## config.mk

```make
export PLATFORM = ihp-sg13g2
export DESIGN_NAME = kmc_npr_xfer
export DESIGN_NICKNAME = d
export VERILOG_FILES = /design/src/rtl/kmc_npr_xfer.sv
export SDC_FILE = /design/constraint.sdc
export NUM_CORES = 1
export LEC_CHECK = 0
export ABC_CLOCK_PERIOD_IN_PS = 2750
export BUFFER_PORTS_ARGS = -buffer_cell sg13g2_buf_2
export CAP_MARGIN = 30
export CORE_MARGIN = 20
export CORE_UTILIZATION = 40
export CTS_CLUSTER_DIAMETER = 120
export DETAILED_ROUTE_END_ITERATION = 12
export PLACE_DENSITY = 0.71
export SKIP_CTS_REPAIR_TIMING = 1
export SYNTH_ARGS = -nofsm -noshare
export SYNTH_HDL_FRONTEND = slang
export SYNTH_SLANG_ARGS = --single-unit
```

## constraint.sdc

```tcl
create_clock -name clk -period 2.75 [get_ports clk]
set_input_delay 0.1375 -clock clk [delete_from_list [all_inputs] [get_ports clk]]
set_output_delay 0.1375 -clock clk [all_outputs]
set_load 0.02 [all_outputs]
```

## src/rtl/kmc_npr_xfer.sv

```systemverilog
// ---------------------------------------------------------------------------
// kmc_npr_xfer
//
// Bus-side NPR (DMA) transfer engine of the KMC11. It sits directly behind
// the NPR Control Register: a rising edge of the NPR request starts exactly
// one word or byte transfer. The engine requests the device bus, waits for
// the grant/acknowledge, and (for reads) waits for read data. The transfer
// then completes with a one-cycle done pulse. If the bus does not respond
// within NXMCYC cycles, the transfer ends with a non-existent-memory pulse
// instead. That pulse is raised together with done, so microcode can always
// clear NPRRQ on done.
//
// Parameters
//   NXMCYC     grant/ack/data timeout in clock cycles
//   AW         bus address width (16-bit offset + 2-bit extension)
//
// Ports
//   clk        system clock
//   rst        asynchronous reset, active-low
//   kmcINIT    synchronous initialize, active-high (same clearing as rst)
//   nprREQ     NPR request level (NPRC bit 0); rising edge starts a transfer
//   nprOUT     1 = write to bus, 0 = read from bus
//   nprBYTE    byte transfer
//   nprBAEI    address extension for reads
//   nprBAEO    address extension for writes
//   kmcIBA     read bus address
//   kmcOBA     write bus address
//   kmcODAT    write data
//   busREQO    bus request
//   busACKI    bus grant/acknowledge
//   busDATVI   read data valid
//   busDATAI   bus read data
//   busADDRO   bus address (held for the whole transfer)
//   busWRO     write qualifier (held for the whole transfer)
//   busBYTEO   byte cycle (held for the whole transfer)
//   busDATAO   bus write data (held for the whole transfer)
//   kmcIDAT    captured read data
//   kmcNPRDONE one-cycle completion pulse (also raised on NXM)
//   kmcNXM     one-cycle non-existent-memory pulse
// ---------------------------------------------------------------------------
module kmc_npr_xfer #(
    parameter int NXMCYC = 200,
    parameter int AW     = 18
) (
    input  logic          clk,
    input  logic          rst,
    input  logic          kmcINIT,
    input  logic          nprREQ,
    input  logic          nprOUT,
    input  logic          nprBYTE,
    input  logic [1:0]    nprBAEI,
    input  logic [1:0]    nprBAEO,
    input  logic [15:0]   kmcIBA,
    input  logic [15:0]   kmcOBA,
    input  logic [15:0]   kmcODAT,
    output logic          busREQO,
    input  logic          busACKI,
    input  logic          busDATVI,
    input  logic [15:0]   busDATAI,
    output logic [AW-1:0] busADDRO,
    output logic          busWRO,
    output logic          busBYTEO,
    output logic [15:0]   busDATAO,
    output logic [15:0]   kmcIDAT,
    output logic          kmcNPRDONE,
    output logic          kmcNXM
);

    localparam int            CW         = $clog2(NXMCYC + 1);
    localparam logic [CW-1:0] CNT_RELOAD = CW'(NXMCYC);

    typedef enum logic [2:0] {
        ST_IDLE,
        ST_REQ,
        ST_RDWT,
        ST_DONE,
        ST_NXM
    } state_t;

    state_t         r_state;
    state_t         w_state_nxt;

    logic           r_req_q;     // previous nprREQ, for rising-edge detect
    logic [CW-1:0]  r_cnt;       // cycles left before NXM
    logic [AW-1:0]  r_addr;
    logic           r_wr;
    logic           r_byte;
    logic [15:0]    r_dato;
    logic [15:0]    r_idat;

    logic           w_start;
    logic           w_latch;
    logic           w_cnt_load;
    logic           w_cnt_dec;
    logic           w_capture;
    logic           w_busreq;
    logic           w_done;
    logic           w_nxm;
    logic [AW-1:0]  w_addr_sel;
    logic [15:0]    w_dato_sel;
    logic [15:0]    w_rd_sel;

    // Only a rising edge starts a transfer. r_req_q tracks nprREQ in every
    // state, so a request held high through completion cannot retrigger.
    assign w_start = nprREQ & ~r_req_q;

    assign w_addr_sel = nprOUT ? AW'({nprBAEO, kmcOBA}) : AW'({nprBAEI, kmcIBA});
    assign w_dato_sel = nprBYTE ? {kmcODAT[7:0], kmcODAT[7:0]} : kmcODAT;

    // A byte read returns the addressed lane right-justified and zero-extended.
    assign w_rd_sel = r_byte ? {8'h00, (r_addr[0] ? busDATAI[15:8] : busDATAI[7:0])}
                             : busDATAI;

    // ------------------------------------------------------------------
    // State register
    // ------------------------------------------------------------------
    // NOTE: sequential state is assigned with non-blocking (<=) so every
    // register samples the pre-edge value of every other register.
    always_ff @(posedge clk or negedge rst) begin
        if (!rst) begin
            r_state <= ST_IDLE;
        end else if (kmcINIT) begin
            r_state <= ST_IDLE;
        end else begin
            r_state <= w_state_nxt;
        end
    end

    // ------------------------------------------------------------------
    // Next-state and output decode
    // ------------------------------------------------------------------
    // NOTE: every signal driven here gets a default first; a path that
    // left one unassigned would infer a latch.
    always_comb begin
        w_state_nxt = r_state;
        w_latch     = 1'b0;
        w_cnt_load  = 1'b0;
        w_cnt_dec   = 1'b0;
        w_capture   = 1'b0;
        w_busreq    = 1'b0;
        w_done      = 1'b0;
        w_nxm       = 1'b0;

        case (r_state)
            ST_IDLE: begin
                if (w_start) begin
                    w_latch     = 1'b1;
                    w_cnt_load  = 1'b1;
                    w_state_nxt = ST_REQ;
                end
            end

            ST_REQ: begin
                w_busreq = 1'b1;
                // An ack arriving on the expiry cycle is tested first and wins.
                if (busACKI) begin
                    w_state_nxt = r_wr ? ST_DONE : ST_RDWT;
                end else if (r_cnt != '0) begin
                    w_cnt_dec = 1'b1;
                end else begin
                    w_state_nxt = ST_NXM;
                end
            end

            ST_RDWT: begin
                // The timeout continues from where REQ left it, so the whole
                // transfer is bounded by NXMCYC, not each phase separately.
                w_busreq = 1'b1;
                if (busDATVI) begin
                    w_capture   = 1'b1;
                    w_state_nxt = ST_DONE;
                end else if (r_cnt != '0) begin
                    w_cnt_dec = 1'b1;
                end else begin
                    w_state_nxt = ST_NXM;
                end
            end

            ST_DONE: begin
                w_done      = 1'b1;
                w_cnt_load  = 1'b1;
                w_state_nxt = ST_IDLE;
            end

            ST_NXM: begin
                w_done      = 1'b1;
                w_nxm       = 1'b1;
                w_cnt_load  = 1'b1;
                w_state_nxt = ST_IDLE;
            end

            default: begin
                w_state_nxt = ST_IDLE;
            end
        endcase
    end

    // ------------------------------------------------------------------
    // Timeout counter, transfer latches and read-data capture
    // ------------------------------------------------------------------
    always_ff @(posedge clk or negedge rst) begin
        if (!rst) begin
            r_req_q <= 1'b0;
            r_cnt   <= CNT_RELOAD;
            r_addr  <= '0;
            r_wr    <= 1'b0;
            r_byte  <= 1'b0;
            r_dato  <= '0;
            r_idat  <= '0;
        end else if (kmcINIT) begin
            r_req_q <= 1'b0;
            r_cnt   <= CNT_RELOAD;
            r_addr  <= '0;
            r_wr    <= 1'b0;
            r_byte  <= 1'b0;
            r_dato  <= '0;
            r_idat  <= '0;
        end else begin
            r_req_q <= nprREQ;

            // Loads and decrements are mutually exclusive by state, and a
            // decrement is only issued for a non-zero count: no wrap.
            if (w_cnt_load) begin
                r_cnt <= CNT_RELOAD;
            end else if (w_cnt_dec) begin
                r_cnt <= r_cnt - 1'b1;
            end

            if (w_latch) begin
                r_addr <= w_addr_sel;
                r_wr   <= nprOUT;
                r_byte <= nprBYTE;
                r_dato <= w_dato_sel;
            end

            if (w_capture) begin
                r_idat <= w_rd_sel;
            end
        end
    end

    assign busREQO    = w_busreq;
    assign busADDRO   = r_addr;
    assign busWRO     = r_wr;
    assign busBYTEO   = r_byte;
    assign busDATAO   = r_dato;
    assign kmcIDAT    = r_idat;
    assign kmcNPRDONE = w_done;
    assign kmcNXM     = w_nxm;

endmodule
```

==> out/qor.yml, run 1 <==
period_needed_ns: 1.37
cts.sinks: 64
max_slew_margin_pct: 84.8
avgRoutedWirePerCell_um: 26.9
clk_root_buffer_cell: "buf_4"
rows: 31
drcViolationCount: 0
drive_gt1_share_pct: 30.3
overflow: 0
via_per_inst: 5.71
ys_ff_latch: 64
final_cell_mix: "130 x buf_2, 64 x dfrbpq_1, 58 x nor2_1, 39 x mux2_1, 39 x nor3_1"
grt_pass1_wl_um: 20700
syn_nets: 419
arrival_ns: 1.56
synth_comb_area_leader: "simple AND/OR/NAND/NOR gates"
grt.busiest_layer: "Metal2"
p_leak_nw: 458
ys_types: 30
die_w_um: 162
antenna_left: 0
synthFlopType: "dfrbpq_1"
synth_simple_gate_area_share_pct: 21.8
grt_start_max_net_pins: 17
outcome: "finished with violations"
synthXorXnorAreaFrac_pct: 0
yosysWarnings: 1
io_pins: 131
max-clock-path-buffers: 2
cts_tree: "built"
synth_cells: 343
syn_area_um2: 5970
n_antenna_cell: 0
start_kind: "flop"
synth_compound_area_share_pct: 7.08
gp_congestion: 0.586
clkSlewWorstSetupHoldPaths_ns: 0.03
fin_tns_setup_ns: 0
p_total_w: 0.00232
max_freq_ghz: 0.732
synth_area_per_cell_um2: 17.4
initial_utilization_pct: 41.8
antenna_found_initial: 0
numCtsBuffers: 17
area_growth_pct: 30.3
drt_pass1_iterations: 4
wirelength_um: 13900
power.density_nw_per_um2: 298
cp.required_ns: 2.94
cp_max_fo: 8
hpwl_um: 11200
fin_nets: 596
grt_pass1_vias: 3108
tap_cells: 0
cts_max_level: 4
worstSetupEndpointType: "flop"
violations: "max-fanout violations"
use_metal2_pct: 17.2
irDropWorstVdd_v: 0.0120
clk_latency_ns: 0.32
metal4_usage_pct: 0
path_class: "reg -> reg"
io_buffers: 130
core_um2: 14300
drt_iter0_markers: 115
worstMarginPinSlew_ns: 0.381
hold_violations: 0
skew_ns: 0.00207
hold_path.class: "in -> reg"
gr-usage-metal3_pct: 11.8
grt_use_total_pct: 7.09
yosysSeqAreaShare_pct: 52.6
finalSetupViolations: 0
period_share_pct: 49.7
dr_total_vias: 2960
maxCapViolCount: 0
final_common_cell: "buf_2"
die_area_um2: 26300
synthMuxAreaShare_pct: 11.9
chipHeight_um: 162
drv_fanout: 1
drv_slew: 0
rsz0062_at_grt: "false"
## synthesized netlist by cell type, drive strengths merged, types with 3 or more instances
cell,number,area share (%)
a21o,3,0.64
a21oi,19,3.1
a22oi,16,2.9
buf,22,4.4
dfrbpq,64,53
inv,25,2.3
mux2,39,12
nand2,26,3.2
nand2b,5,0.76
nand3,3,0.46
nor2,58,7.1
nor2b,5,0.82
nor3,42,6.8
nor4,3,0.73
o21ai,3,0.46
or2,3,0.49
or3,3,0.67
## worst paths after layout
| check | from | endpoint | slack [ns] | cells past startpoint |
|---|---|---|---|---|
| worst min register to register | r_cnt[7]$_DFFE_PN1P_ | r_cnt[7]$_DFFE_PN1P_ | 0.30 | 2 |
| worst max-delay path | r_state[2]$_DFFE_PN0P_ | busADDRO[11]$_DFFE_PN0P_ | 1.38 | 7 |
| worst min-delay path | busDATAI[12] | kmcIDAT[12]$_DFFE_PN0P_ | 0.006 | 3 |
| worst max register to register | r_state[2]$_DFFE_PN0P_ | busADDRO[11]$_DFFE_PN0P_ | 1.38 | 7 |
| min in group asynchronous | rst | busADDRO[17]$_DFFE_PN0P_ | 0.05 | 1 |
| max in group asynchronous | rst | busDATAO[11]$_DFFE_PN0P_ | 1.94 | 4 |
## critical path, cell delays in order (launching register included)
cell      delay (ns)
dfrbpq_1        0.23
nor3_2          0.13
nor2b_1         0.19
buf_1           0.16
buf_1           0.17
buf_1           0.19
nor2_1          0.07
nor3_1          0.10
## power breakdown
part	switching, W	internal, W
Sequential	0.0000228	0.00133
Combinational	0.000154	0.000135
Clock	0.000238	0.000437
## metrics by stage
step | utilization (%) | hold slack (ns) | setup slack (ns) | cell area [um2] | instances
2_1_floorplan | - | 0.228 | 1.77 | 5970 | 343
3_3_place_gp | 49.9 | 0.291 | 1.45 | 7130 | 486
3_5_place_dp | 49.9 | 0.291 | 1.38 | 7130 | 486
4_1_cts | 52.7 | -0.0375 | 1.39 | 7530 | 503
5_1_grt | 54.4 | 0.00471 | 1.23 | 7770 | 518
6_report | 54.4 | 0.00558 | 1.38 | 7770 | 518
## cells by family after synthesis
group,count (synthesis)
and+or+nand+nor,152
DFF,64
muxes,39
buffers and inverters,47
AOI/OAI and AO/OA,41
## flip-flops by register name, indices dropped and copies added (netlist names)
name	flops
busADDRO	18
busBYTEO	1
busDATAO	16
busWRO	1
kmcIDAT	16
r_cnt	8
r_req_q	1
r_state	3
## layer usage
| metal | wire length (um) | vias up | share of wire, % |
|---|---|---|---|
| Metal1 | - | 1557 | - |
| Metal2 | 7310 | 1349 | 52 |
| Metal3 | 6300 | 54 | 45 |
| Metal4 | 336 | 0 | 2.4 |
| Metal5 | 0 | - | 0 |
## final cells by class
class	instances	area [um2]
Clock buffer	17	392
Fill cell	796	6520
Inverter	25	136
Multi-Input combinational cell	232	2430
Sequential cell	64	3140
Timing Repair Buffer	180	1680
Power figures use the tool's default switching activity.
==> run 2, diff against run 1 <==
- ABC_CLOCK_PERIOD_IN_PS: 2750 -> 1270
- clock period: 2.75 -> 1.27 ns (I/O delays scaled with it)
==> run 2 against run 1 <==
  * The run still ends with max-fanout violations unresolved
  * Sequential power rose by 120%
  * Utilization up 1.3 points
  * Via count rose by 3.9%
  * Total power is 120% higher
  * Global-route usage is 0.13 points higher
  * Combinational power grew 130%
  * Worst hold slack improved by 0.0071 ns
  * Clock skew rose by 0.0016 ns
  * Wire length up 2.2%
  * Cell count up 3.1%
  * Worst setup slack worse by 1.3 ns
  * Clock power is 120% higher
  * Highest routed layer unchanged
==> out/qor.yml, run 2 (same netlist as run 1, synthesis figures left out) <==
arrival_ns: 1.40
cp.required_ns: 1.48
antenna_left: 0
cts_max_level: 4
start_kind: "flop"
period_share_pct: 93.6
via_per_inst: 5.76
grt_use_total_pct: 7.22
io_buffers: 130
swShare_pct: 18.1
die_w_um: 162
finalSetupViolations: 0
hold_path.class: "in -> reg"
metal4_usage_pct: 0.0524
p_int_w: 0.00414
hold_violations: 0
use_metal2_pct: 17.9
max-clock-path-buffers: 2
gr-usage-metal3_pct: 11.7
p_leak_nw: 451
grt_pass1_vias: 3130
fin_tns_setup_ns: 0
nFillCells: 777
max_slew_margin_pct: 87.7
final_cell_mix: "139 x buf_2, 64 x dfrbpq_1, 57 x nor2_1, 39 x mux2_1, 39 x nor3_1"
rows: 31
grt_start_max_net_pins: 17
cts_tree: "built"
hpwl_um: 11500
drcViolationCount: 0
power_frac_seq_pct: 58.0
die_area_um2: 26300
initial_utilization_pct: 41.8
drt_iter0_markers: 140
gp_congestion: 0.587
drv_fanout: 1
wirelength_um: 14200
fin_ws_ns: 0.0818
grt.busiest_layer: "Metal2"
cts.sinks: 64
final_common_cell: "buf_2"
drive_gt1_share_pct: 31.3
combPwrFrac_pct: 12.9
fin_nets: 612
cp_max_fo: 6
irDropWorstVdd_v: 0.0152
dr_total_vias: 3076
clk_root_buffer_cell: "buf_4"
p_total_w: 0.00505
grt_pass1_wl_um: 20900
seq_area_um2: 3140
max_freq_ghz: 0.842
area_growth_pct: 33.5
maxCapViolCount: 0
p_clk_share_pct: 29.1
violations: "max-fanout violations"
io_pins: 131
drt_pass1_iterations: 4
switchingPower_w: 0.000912
largest_register_ffs: 18
power.density_nw_per_um2: 635
final_cells: 534
outcome: "finished with violations"
skew_ns: 0.00364
n_antenna_cell: 0
avgRoutedWirePerCell_um: 26.7
period_needed_ns: 1.19
place_ws_ns: 0.0979
overflow: 0
dp_cells: 496
antenna_found_initial: 0
worstSetupEndpointType: "flop"
clk_latency_ns: 0.33
chipHeight_um: 162
numCtsBuffers: 17
multi_input_area_um2: 2430
tap_cells: 0
drv_slew: 0
rsz0062_at_grt: "false"
core_um2: 14300
path_class: "reg -> reg"
final_util_pct: 55.7
worstMarginPinSlew_ns: 0.309
clkSlewWorstSetupHoldPaths_ns: 0.03
## run 2: cell types whose count changed in the layout (fill, tap and decap cells not counted), sizes merged
cell,previous run,this run
buf,182,192
dlygate4sd3,15,21
## run 2: final cells by class
class / count / area share [%]
sequential: 64 / 39.4
multi-input combinational: 232 / 30.6
timing repair buffer: 196 / 23.4
clock buffer: 17 / 4.92
inverter: 25 / 1.71
## run 2: worst max-delay path, stage by stage (launching register included)
cell and delay (ns):
dfrbpq_1 0.23, nor2b_2 0.19, a22oi_1 0.18, buf_1 0.16
nor3_1 0.13, mux2_1 0.19
## run 2: metrics by stage
stage	area, um2	hold slack (ns)
final	7960	0.0127
after global routing	7960	0.00247
after CTS	7610	-0.114
after detailed placement	7220	0.232
after global placement	7220	0.230
after floorplan	5970	0.154
## run 2: power by group through the flow
stage               clock, W  combinational, W  sequential, W
finish               0.00147          0.000652        0.00293
global route         0.00158          0.000707        0.00294
CTS                  0.00151          0.000612        0.00293
detailed placement         0          0.000610        0.00296
global placement           0          0.000597        0.00295
floorplan                  0          0.000301        0.00300
## run 2: path summary, 6_finish.rpt
check	slack (ns)	startpoint	end	cells after the start
max reg2reg	0.08	r_state[1]$_DFFE_PN0P_	r_cnt[2]$_DFFE_PN0P_	5
max in group asynchronous	0.48	rst	busDATAO[5]$_DFFE_PN0P_	4
min reg2reg	0.30	busDATAO[5]$_DFFE_PN0P_	busDATAO[5]$_DFFE_PN0P_	2
min	0.01	busDATAI[3]	kmcIDAT[3]$_DFFE_PN0P_	4
max	0.08	r_state[1]$_DFFE_PN0P_	r_cnt[2]$_DFFE_PN0P_	5
min in group asynchronous	0.33	rst	busWRO$_DFFE_PN0P_	2
## run 2: layer usage
layer,part of all wire [%],wire length [um]
Metal2,53,7590
Metal5,0,0
Metal4,2.9,416
Metal3,44,6240
==> run 3, diff against run 2 <==
- ABC_CLOCK_PERIOD_IN_PS: 1270 -> 1000
- CORE_ASPECT_RATIO: default -> 2
- PLACE_DENSITY: 0.71 -> 0.74
- clock period: 1.27 -> 1 ns (I/O delays scaled with it)
==> run 3 against run 2 <==
  * Via count up 6.2%
  * Worst hold slack better by 0.0048 ns
  * The flow finishes with violations (max-fanout violations, negative setup slack)
  * Non-clock buffer count up 36
  * Global-route usage increased by 0.52 points
==> out/qor.yml, run 3 (same netlist as run 1, synthesis figures left out) <==
nFillCells: 672
tap_cells: 0
antenna_left: 0
area_growth_pct: 59.3
io_pins: 131
drv_fanout: 1
crit_path_cell_trace: "buf_1 -> nor2_1 -> a22oi_1 -> buf_8 -> buf_1 -> nor4_2 -> mux2_1"
dp_cells: 518
largest_register_ffs: 18
grt_pass1_wl_um: 21900
maxCapViolCount: 0
drt_iter0_markers: 218
skew_ns: 0.00657
violations: "max-fanout violations, negative setup slack"
reg2reg_depth: 7
switchingPower_w: 0.00149
final_cells: 570
grt_pass1_vias: 3092
drive_gt1_share_pct: 49.6
p_total_w: 0.00815
cts.sinks: 64
period_needed_ns: 1.09
finalSetupViolations: 12
swShare_pct: 18.3
wirelength_um: 16000
initial_utilization_pct: 41.7
combPwrFrac_pct: 14.0
antenna_found_initial: 0
overflow: 0
max_stage_delay_ns: 0.19
hpwl_um: 12200
core_um2: 14300
max_freq_ghz: 0.918
gp_congestion: 0.574
fin_nets: 648
placed_area_um2: 7470
rsz0062_at_grt: "true"
clk_latency_ns: 0.29
multi_input_area_um2: 2830
worstMarginPinSlew_ns: 0.242
drt_pass1_iterations: 4
max_slew_margin_pct: 90.4
fin_tns_setup_ns: -0.572
p_clk_share_pct: 40.2
final_util_pct: 66.5
p_int_w: 0.00665
irDropWorstVdd_v: 0.00548
drv_slew: 0
via_per_inst: 5.73
seq_area_um2: 3140
start_kind: "flop"
p_leak_nw: 393
path_common_cell: "buf_1"
design_area_um2: 9500
cp.required_ns: 1.18
cts_max_level: 4
die_w_um: 126
avgRoutedWirePerCell_um: 28.1
numCtsBuffers: 17
cp_max_fo: 7
crit_family: "buffers and inverters"
cp_num_buf_inv: 3
drcViolationCount: 0
path_class: "reg -> reg"
max-clock-path-buffers: 2
die_area_um2: 26900
hold_violations: 0
outcome: "finished with violations"
period_share_pct: 109
hold_path.class: "in -> async"
grt_start_max_net_pins: 17
fin_ws_ns: -0.0894
dr_total_vias: 3267
chipHeight_um: 213
power_frac_seq_pct: 45.8
power.density_nw_per_um2: 857
cts_tree: "built"
path_depth: 7
crit_path_top_delay_cell: "dfrbpq_2"
final_common_cell: "buf_2"
rows: 44
final_cell_mix: "143 x buf_2, 60 x dfrbpq_1, 40 x buf_1, 39 x mux2_1"
io_buffers: 130
grt_use_total_pct: 7.74
arrival_ns: 1.27
n_antenna_cell: 0
clkSlewWorstSetupHoldPaths_ns: 0.03
worstSetupEndpointType: "flop"
clk_root_buffer_cell: "buf_8"
run 3: changes by cell type in the layout (fill, tap and decap cells not counted), moves of 6 or more:
cell / delta
a21oi_1: -9
a21oi_2: +9
buf_16: +20
buf_8: +6
nand2_1: -10
nand2_2: +10
nor2_1: -28
nor2_2: +28
nor3_1: -23
nor3_2: +23
run 3: power groups by stage:
| stage | Clock [W] | Sequential [W] | Combinational [W] |
|---|---|---|---|
| detailed placement | 0 | 0.00375 | 0.000840 |
| global route | 0.00343 | 0.00374 | 0.00122 |
| global placement | 0 | 0.00374 | 0.000816 |
| CTS | 0.00332 | 0.00372 | 0.000843 |
| finish | 0.00327 | 0.00373 | 0.00114 |
| floorplan | 0 | 0.00382 | 0.000383 |
run 3: worst paths after layout:
path	startpoint	end	slack, ns
max	r_state[1]$_DFFE_PN0P_	r_cnt[3]$_DFFE_PN1P_	-0.09
min	rst	kmcIDAT[4]$_DFFE_PN0P_	0.02
max reg2reg	r_state[1]$_DFFE_PN0P_	r_cnt[3]$_DFFE_PN1P_	-0.09
min reg2reg	busDATAO[2]$_DFFE_PN0P_	busDATAO[2]$_DFFE_PN0P_	0.29
max in group asynchronous	rst	busADDRO[3]$_DFFE_PN0P_	0.67
min in group clk	busDATAI[3]	kmcIDAT[3]$_DFFE_PN0P_	0.03
run 3: area by class of cell:
cell class	count	share of cell area, %
Sequential cell	64	33.1
Multi-Input combinational cell	232	29.7
Timing Repair Buffer	232	27.9
Clock buffer	17	7.89
Inverter	25	1.45
run 3: metal layers:
metal	GRT usage [%]	routed length [um]	vias up
Metal5	0	0	-
Metal2	21.7	9050	1477
Metal4	0.209	834	0
Metal1	-	-	1672
Metal3	10.4	6130	118
run 3: worst register-to-register path: cells and delay by family, from the launching register on:
kind                   cells  stage delay (ns)
AO/OA/AOI/OAI              1             0.12
buffers and inverters      3             0.25
flip-flops                 1             0.19
multiplexers               1             0.19
AND/OR/NAND/NOR            2             0.21
run 3: per-stage QoR:
stage	hold slack, ns	setup slack (ns)
after global routing	0.00921	-0.121
after floorplan	0.140	0.0240
after global placement	0.215	-0.00569
after detailed placement	0.221	-0.0672
final	0.0175	-0.0894
after CTS	-0.0949	-0.186
